## config.mk

```make
export PLATFORM = asap7
export DESIGN_NAME = pipe_skid_reg
export DESIGN_NICKNAME = d
export VERILOG_FILES = /design/src/rtl/pipe_skid_reg_pkg.sv /design/src/rtl/pipe_skid_ctrl.sv /design/src/rtl/pipe_skid_reg.sv
export SDC_FILE = /design/constraint.sdc
export NUM_CORES = 1
export LEC_CHECK = 0
export ABC_AREA = 1
export ABC_CLOCK_PERIOD_IN_PS = 260
export BUFFER_PORTS_ARGS = -buffer_cell BUFx4_ASAP7_75t_R
export CAP_MARGIN = 20
export CORE_ASPECT_RATIO = 0.9
export CORE_MARGIN = 2
export CORE_UTILIZATION = 57
export CORNER = TC
export DETAILED_ROUTE_END_ITERATION = 12
export PLACE_DENSITY = 0.82
export SLEW_MARGIN = 20
export SYNTH_ARGS = -nofsm -noshare
export SYNTH_HDL_FRONTEND = slang
export SYNTH_SLANG_ARGS = --single-unit
```

## constraint.sdc

```tcl
# times in ps, capacitances in fF
create_clock -name clk -period 260 [get_ports clk]
set_input_delay 65 -clock clk [delete_from_list [all_inputs] [get_ports clk]]
set_output_delay 65 -clock clk [all_outputs]
set_load 10 [all_outputs]
```

## src/rtl/pipe_skid_reg_pkg.sv

```systemverilog
// Shared definitions for the elastic main+skid pipeline register.
// State encodings are {main_valid, skid_valid}.
package pipe_skid_reg_pkg;

    localparam int unsigned DEF_WIDTH = 32;

    typedef enum logic [1:0] {
        ST_EMPTY = 2'b00,
        ST_SKID  = 2'b01,
        ST_BUSY  = 2'b10,
        ST_FULL  = 2'b11
    } state_e;

    typedef enum logic {
        SEL_IN   = 1'b0,
        SEL_SKID = 1'b1
    } msel_e;

endpackage

```

## src/rtl/pipe_skid_ctrl.sv

```systemverilog
// Control FSM for pipe_skid_reg: valid flops, load enables and main mux select.
// The state register is the pair of valid flags, so ready/valid come straight from flops.
module pipe_skid_ctrl
    import pipe_skid_reg_pkg::*;
(
    input  logic clk,
    input  logic rst,
    input  logic flush,
    input  logic in_valid,
    input  logic out_ready,
    output logic in_ready,
    output logic out_valid,
    output logic load_main,
    output logic load_skid,
    output logic main_sel
);

    state_e r_state;
    state_e w_next;
    logic   w_in_fire;
    logic   w_out_fire;

    assign in_ready   = ~r_state[0];
    assign out_valid  = r_state[1];
    assign w_in_fire  = in_valid & in_ready;
    assign w_out_fire = out_valid & out_ready;

    always_ff @(posedge clk or posedge rst) begin
        if (rst) begin
            r_state <= ST_EMPTY;
        end else begin
            r_state <= w_next;
        end
    end

    always_comb begin
        w_next = r_state;
        if (flush) begin
            w_next = ST_EMPTY;
        end else begin
            unique case (r_state)
                ST_EMPTY: if (w_in_fire) w_next = ST_BUSY;
                ST_BUSY: begin
                    if (w_in_fire && !w_out_fire) begin
                        w_next = ST_FULL;
                    end else if (!w_in_fire && w_out_fire) begin
                        w_next = ST_EMPTY;
                    end
                end
                ST_FULL: if (w_out_fire) w_next = ST_BUSY;
                ST_SKID: w_next = ST_EMPTY;
            endcase
        end
    end

    // A flush suppresses all loads; the data regs simply keep their old contents.
    always_comb begin
        load_main = 1'b0;
        load_skid = 1'b0;
        main_sel  = SEL_IN;
        if (!flush) begin
            unique case (r_state)
                ST_EMPTY: load_main = w_in_fire;
                ST_BUSY: begin
                    load_main = w_in_fire & w_out_fire;
                    load_skid = w_in_fire & ~w_out_fire;
                end
                ST_FULL: begin
                    load_main = w_out_fire;
                    main_sel  = SEL_SKID;
                end
                ST_SKID: load_main = 1'b0;
            endcase
        end
    end

endmodule

```

## src/rtl/pipe_skid_reg.sv

```systemverilog
// Elastic pipeline-stage register: 2-entry main+skid buffer with valid/ready on both sides.
// Upstream ready depends only on the skid flop, never on downstream ready.
module pipe_skid_reg
    import pipe_skid_reg_pkg::*;
#(
    parameter int unsigned WIDTH = DEF_WIDTH
) (
    input  logic             clk,
    input  logic             rst,
    input  logic             flush,
    input  logic             in_valid,
    output logic             in_ready,
    input  logic [WIDTH-1:0] in_data,
    output logic             out_valid,
    input  logic             out_ready,
    output logic [WIDTH-1:0] out_data
);

    logic [WIDTH-1:0] r_main;
    logic [WIDTH-1:0] r_skid;
    logic [WIDTH-1:0] w_mux;
    logic             w_load_main;
    logic             w_load_skid;
    logic             w_main_sel;

    pipe_skid_ctrl u_ctrl (
        .clk       (clk),
        .rst       (rst),
        .flush     (flush),
        .in_valid  (in_valid),
        .out_ready (out_ready),
        .in_ready  (in_ready),
        .out_valid (out_valid),
        .load_main (w_load_main),
        .load_skid (w_load_skid),
        .main_sel  (w_main_sel)
    );

    assign w_mux = (w_main_sel == SEL_SKID) ? r_skid : in_data;

    always_ff @(posedge clk or posedge rst) begin
        if (rst) begin
            r_main <= '0;
            r_skid <= '0;
        end else begin
            if (w_load_main) r_main <= w_mux;
            if (w_load_skid) r_skid <= in_data;
        end
    end

    assign out_data = r_main;

endmodule

```

[Word level (Yosys, flattened, before mapping)]
Cells that the tools add are included.
W data, S select, Z words.
Word-level totals
  flip-flop bits (word level): 66
  input port bits: 37
  output and inout bits: 34
Operators by class
  eq/ne operators: 6
  mux-type cells: 13
  bitwise logic cells: 6
  reductions and logical operators: 6
Operators with widths (count)
  $mux W32: 1
  $mux W2: 5
  $pmux W2 S4: 1
  $ne A3 B2 Y1 const B: 2
  $mux W1: 5
  $and A1 B1 Y1: 4
  $eq A2 B2 Y1 const B: 2
  $ne A4 B2 Y1 const B: 1
  $pmux W1 S4: 1
  $reduce_and A3 Y1: 1
  $eq A2 B1 Y1 const B: 1
  $logic_and A1 B1 Y1: 2
  $logic_not A1 Y1: 2
  $logic_not A2 Y1: 1
  $not A1 Y1: 2

[Longest topological paths before layout]
Gate-level depths: netlist of the first run.
  depth after elaboration: 8
  depth in mapped cells: 8

[Cells and area by module]
A second synthesis of the first run with hierarchy kept.
Second synthesis, totals
  cells, all modules: 374
  area, all modules: 55.477 um^2
By module, submodules not included
  pipe_skid_reg: instances 1, cells each 345, area an instance 52.269 um^2, sequential area each 24.261 um^2
  pipe_skid_ctrl: instances 1, cells each 29, area an instance 3.208 um^2, sequential area each 0.758 um^2

[Worst setup path after synthesis of the first run]
No wires, ideal clock.
  kind: register -> register
  from: register u_ctrl.r_state[0]
  to: register r_main[0], in the netlist out_data[0]
  library setup time: 26.1 ps
  arrival: 264.5 ps
  required time: 233.9 ps
  path slack: -30.6 ps
  cell stages (with the launch flop): 7
  path buffers: 1
  cell sequence: DFFASRHQNx1 INVx2 NOR2x1 NOR2x2 BUFx2 AOI21x1 AOI21x1
On the way
  longest elaborated chain between the ends: 5
  elaborated cells on any way between the ends: 12
Ends and longest elaborated chain
  from (decl): line pipe_skid_ctrl.sv:18  | state_e r_state;
  from (signal assigned): line pipe_skid_ctrl.sv:32  | r_state <= w_next;
  $not A1 Y1: line pipe_skid_ctrl.sv:23  | assign in_ready = ~r_state[0];
  $and A1 B1 Y1: line pipe_skid_ctrl.sv:25  | assign w_in_fire = in_valid & in_ready;
  $and A1 B1 Y1: line pipe_skid_ctrl.sv:65  | load_main = w_in_fire & w_out_fire;
  $pmux W1 S4: line pipe_skid_ctrl.sv:62  | unique case (r_state)
  $mux W1: line pipe_skid_ctrl.sv:61  | if (!flush) begin
  to (signal assigned): line pipe_skid_reg.sv:46  | if (w_load_main) r_main <= w_mux;
  to (decl): line pipe_skid_reg.sv:19  | logic [WIDTH-1:0] r_main;
Several ways; a longest one is shown, not always the timed one.
A chain may end at the register's enable or synchronous reset.

[Final worst setup path of the first run]
  from: register u_ctrl.r_state[1]
  to: register r_main[31], in the netlist out_data[31]
On the way
  longest elaborated chain between the ends: 4
  elaborated cells on any way between the ends: 11
Ends and longest elaborated chain (line)
  $and A1 B1 Y1 / $eq A2 B2 Y1 (equally long branches): pipe_skid_ctrl.sv:26, pipe_skid_ctrl.sv:62
  $and A1 B1 Y1 / $mux W1 (equally long branches): pipe_skid_ctrl.sv:65, pipe_skid_ctrl.sv:62
  $pmux W1 S4 / $mux W1 (equally long branches): pipe_skid_ctrl.sv:62, pipe_skid_ctrl.sv:61
  $mux W1 / $mux W32 (equally long branches): pipe_skid_ctrl.sv:61, pipe_skid_reg.sv:39
Several ways; a longest one is shown, not always the timed one.

==> out/qor.yml, run 1 <==
logic_synthesis:
  synth_fa_ha_area_share_pct: 0
  synth-compound-area-share_pct: 28.6
  synth_xor_area_share_pct: 0
  synth.avg_cell_area_um2: 0.151
  synthSimpleGateAreaFrac_pct: 14.6
  ys_ff_latch: 66
  synth_cell_types: 20
  yosys_warnings: 1
  netlist_area_um2: 52.4
  ys_seq_area_share_pct: 47.8
  synthCells: 346
  synth_comb_area_leader: "compound AO/OA/AOI/OAI gates"
power_and_ir_drop:
  power_per_cell_area_mw_per_mm2: 25400
  ir_drop_uv: 8240
  sw_frac_of_total_pct: 46.3
  seq_power_share_pct: 35.5
  pwr-share-comb_pct: 53.3
  power_frac_clock_pct: 11.1
  p_int_mw: 0.892
  p_switching_mw: 0.770
  power.leakage_nw: 45.5
place:
  gp_congestion: 0.528
  place_area_um2: 63.7
  port_buffers: 70
  hpwlAfterDp_um: 701
cells_and_area:
  fin_area_um2: 65.5
  drive_gt1_share_pct: 31.2
  final_cell_mix: "BUFx4, NAND2x1, AOI21x1, DFFASRHQNx1, TIEHIx1"
  nNetsFinal: 521
  syn_to_final_growth_pct: 25.0
  final_common_cell: "BUFx4"
  num_antenna_cells: 0
grt:
  gr-usage-m3_pct: 13.1
  top_usage_layer: "M2"
  grt_max_degree: 67
  grt_use_m2_pct: 13.3
  grt_usage_pct: 6.60
  grt_overflow: 0
  grt_pass1_vias: 3271
  grt_pass1_wl_mm: 1.56
  grt_util_m4_pct: 2.82
worst_setup_path:
  reg2reg_slack_ps: 5
  crit_type: "register to register"
  cp.arrival_ps: 295
  cp-end-kind: "register"
  cp.required_ps: 300
  worst-path-max-fanout: 30
  worstSetupStartpointType: "register"
timing:
  skew_ps: 6.21
  min_period_over_period_pct: 98.1
  final_max_slew_viol_count: 0
  finalCriticalPeriod_ps: 255
  worst-slew-pin-transition_ps: 107
  finalHoldViolCount: 0
  fin_hold_ws_ps: 23.0
  fmax_ghz: 3.92
  finalSetupViolations: 0
  relSlewSlack_pct: 66.5
drt:
  vias_per_cell: 6.09
  wire_per_inst_um: 1.69
  num_vias: 3368
  ant_nets: 0
  postRouteWirelength_um: 933
  drt_iter0_drc: 88
  first_pass_iters: 3
  drc: 0
clock_network:
  ctsHoldBuffers: 0
  clockBufferDepth: 2
  cts_made_buffers: 9
  cts-root-buf: "BUFx2"
  cts.sinks: 66
  htree_num_levels: 3
  insertion_delay_ps: 62
  cts_tree: "done"
  cts.clk_slew.worst_paths_ps: 33
job:
  drv_cap: 0
worst_hold_path:
  hp-class: "input port to register"
status:
  status: "finished clean"
die:
  start_util_pct: 58.5
  die_y_um: 13.1
  dieArea_um2: 185
  die_x_um: 14.1
  ios: 71
  rows: 33
  design.core.area_um2: 89.5
state kept, by name, indices dropped and copies added (netlist names):
name,count
out_data,32
r_skid,32
u_ctrl.r_state,2
power groups by stage:
stage	logic (mW)	registers, mW	clock network (mW)
floorplan	0.717	0.602	0
global placement	0.875	0.603	0
detailed placement	0.884	0.606	0
CTS	0.892	0.591	0.187
global route	0.926	0.599	0.197
finish	0.886	0.590	0.185
critical path, stage by stage (launching register included):
cell	delay (ps)
DFFASRHQNx1	72
BUFx3	30
NOR2x2	17
NAND2x1	24
BUFx10	35
NAND2x1	13
OA21x2	20
AOI21x1	12
cell type report:
cell class / count / area [µm²]
timing repair buffer: 87 / 9.40
tie: 66 / 2.89
fill: 500 / 24.0
multi-input combinational: 216 / 23.1
inverter: 38 / 1.75
clock buffer: 13 / 1.31
clock inverter: 1 / 0.0875
tap: 66 / 1.92
sequential: 66 / 25.0
path summary, 6_finish.rpt:
| check | endpoint | from | cells past startpoint |
|---|---|---|---|
| max | out_data[31] | u_ctrl.r_state[1] | 7 |
| max in group asynchronous | r_skid[5] | rst | 3 |
| min | r_skid[3] | in_data[3] | 3 |
| max reg2reg | out_data[31] | u_ctrl.r_state[1] | 7 |
| min in group asynchronous | r_skid[10] | rst | 3 |
| min reg2reg | r_skid[3] | r_skid[3] | 1 |
through the flow:
step	utilization, %	setup TNS, ps	cells	setup slack (ps)	power [mW]
floorplan	-	-1269	411	-25.8	1.32
global placement	71.1	0	536	7.51	1.48
detailed placement	71.1	0	536	3.48	1.49
CTS	72.8	0	551	6.65	1.67
global route	73.2	-1.09	553	-0.458	1.72
finish	73.2	0	553	4.96	1.66
layer usage:
metal  wire length [µm]  share of wire, %  vias up
M1                    -                 -     1319
M5                   67               7.2        0
M2                  315                34     1838
M7                    0                 0        -
M6                    0                 0        0
M3                  463                50      159
M4                   87               9.3       52
cells in the mapped netlist, drive strengths merged:
cell type	instances	area [µm²]
AND2	2	0.233
OA21	32	3.27
TIEHI	1	0.0437
AOI21	66	7.70
OAI21	33	3.85
INV	38	1.74
AND3	1	0.204
DFFASRHQN	66	25.0
BUF	25	2.90
AO21	2	0.175
NOR2	7	0.787
NAND2	73	6.44
cell families after synthesis:
logic type,count (synthesis)
compound gates,133
other cells,1
simple gates,83
buf+inv,63
flops,66
what timing repair did:
item	4_1_cts	5_1_grt
pin swaps	0	1
gates resized for setup	1	2
hold endpoints to repair	0	0
setup buffers	1	2
endpoints found under the setup margin	1	9
Power figures use the tool's default switching activity.
==> run 2: changes to the inputs <==
ABC_CLOCK_PERIOD_IN_PS = 310   (was 260)
CORE_UTILIZATION = 59   (was 57)
PLACE_DENSITY = 0.84   (was 0.82)
clock period = 310 ps   (was 260 ps; I/O delays follow)
==> run 2 against run 1 <==
Power down 16%. Count of clock-buffer cells in the layout down 1. Clock skew down 0.66 ps. First-iteration DRC count up 55%. Clock power is 7% lower. Largest power group unchanged.
==> out/qor.yml, run 2 (synthesis results as in run 1) <==
clock_network:
  cts.clk_slew.worst_paths_ps: 36
  cts_resized: 0
  ctsHoldBuffers: 0
  cts_setup_buffers: 0
  cts_made_buffers: 9
  cts_tree: "done"
  htree_num_levels: 3
  clockBufferDepth: 2
  cts.sinks: 66
  insertion_delay_ps: 62
  cts-root-buf: "BUFx2"
grt:
  grt_pass1_wl_mm: 1.56
  grt_overflow: 0
  grt_pass1_vias: 3196
  grt_usage_pct: 6.64
  grt_max_degree: 67
drt:
  postRouteWirelength_um: 939
  drt_iter0_drc: 136
  vias_per_cell: 6.21
  ant_nets: 0
  first_pass_iters: 4
  wire_per_inst_um: 1.72
  drc: 0
  num_vias: 3382
cells_and_area:
  fill_cells: 448
  drive_gt1_share_pct: 28.9
  regArea_um2: 25.0
  multiInputGateArea_um2: 22.7
  final_common_cell: "NAND2x1"
  num_antenna_cells: 0
  syn_to_final_growth_pct: 22.6
  final_cell_mix: "NAND2x1, BUFx4, AOI21x1, DFFASRHQNx1, TIEHIx1"
  nNetsFinal: 513
place:
  port_buffers: 70
  gp_congestion: 0.537
  hpwlAfterDp_um: 687
die:
  rows: 32
  start_util_pct: 61.7
  die_x_um: 13.9
  ios: 71
  die_y_um: 12.9
  dieArea_um2: 180
  design.core.area_um2: 84.9
power_and_ir_drop:
  power_per_cell_area_mw_per_mm2: 21700
  power.leakage_nw: 43.0
  ir_drop_uv: 6270
worst_setup_path:
  critPathSlowestCell: "DFFASRHQNx1"
  max_stage_delay_ps: 93
  crit_type: "register to output port"
  cp-end-kind: "output port"
  worst-path-max-fanout: 4
  crit_chain: "INVx3 -> BUFx4"
  cp.required_ps: 233
  cp.arrival_ps: 220
  worstSetupStartpointType: "register"
timing:
  finalHoldViolCount: 0
  finalSetupViolations: 0
  setup_tns_ps: 0
  finalCriticalPeriod_ps: 297
  rsz0062_at_grt: "false"
  final_max_slew_viol_count: 0
  worst-slew-pin-transition_ps: 131
  min_period_over_period_pct: 95.9
  relSlewSlack_pct: 59.1
  fin_hold_ws_ps: 37.9
  fmax_ghz: 3.36
  skew_ps: 5.55
status:
  status: "finished clean"
worst_hold_path:
  hp-class: "input port to register"
job:
  drv_cap: 0
run 2: cell types whose count changed in the layout (fill, tap and decap cells not counted), sizes merged:
cell / before / now
BUF: 100 / 91
INV: 39 / 42
run 2: area by class of cell:
cell class,count,area share [%]
inverters,38,2.73
tie cells,66,4.50
clock buffers,12,1.98
clock inverters,4,0.568
flip-flops and latches,66,39.0
multi-input cells,216,35.3
repair buffers,79,13.0
well taps,64,2.91
run 2: where the power goes:
group | switching [mW] | internal (mW)
clock network | 0.0956 | 0.0763
logic | 0.488 | 0.229
registers | 0.0701 | 0.433
run 2: worst max-delay path: cells and delay by family (launching register included):
family                 cells  cell delay (ps)
flip-flops                 1               93
buffers and inverters      2               62
run 2: stage by stage:
step	cell area, µm²	std cells	setup slack, ps	total power [mW]	util [%]
finish	64.2	545	12.6	1.39	75.6
global route	64.2	545	1.39	1.44	75.6
CTS	64.2	545	9.86	1.40	75.6
detailed placement	62.5	529	38.3	1.24	73.6
global placement	62.5	529	40.4	1.23	73.6
floorplan	55.2	411	19.4	1.09	-
run 2: metal layers:
layer | track usage (%) | vias up | routed length, µm
M1 | - | 1305 | -
M2 | 14.0 | 1852 | 325
M3 | 13.1 | 176 | 463
M4 | 2.78 | 49 | 98
M5 | 2.71 | 0 | 51
M6 | 0 | 0 | 0
M7 | 0 | - | 0
run 2: final timing paths:
| kind | start | to | slack [ps] | cells past startpoint |
|---|---|---|---|---|
| worst max-delay path | u_ctrl.r_state[1] | out_valid | 13 | 2 |
| worst min-delay path | in_data[20] | r_skid[20] | 38 | 3 |
| worst max register to register | u_ctrl.r_state[1] | r_skid[23] | 36 | 6 |
| worst min register to register | r_skid[17] | r_skid[17] | 54 | 1 |
| max in group asynchronous | rst | out_data[6] | 220 | 3 |
| min in group asynchronous | rst | out_data[26] | 41 | 3 |
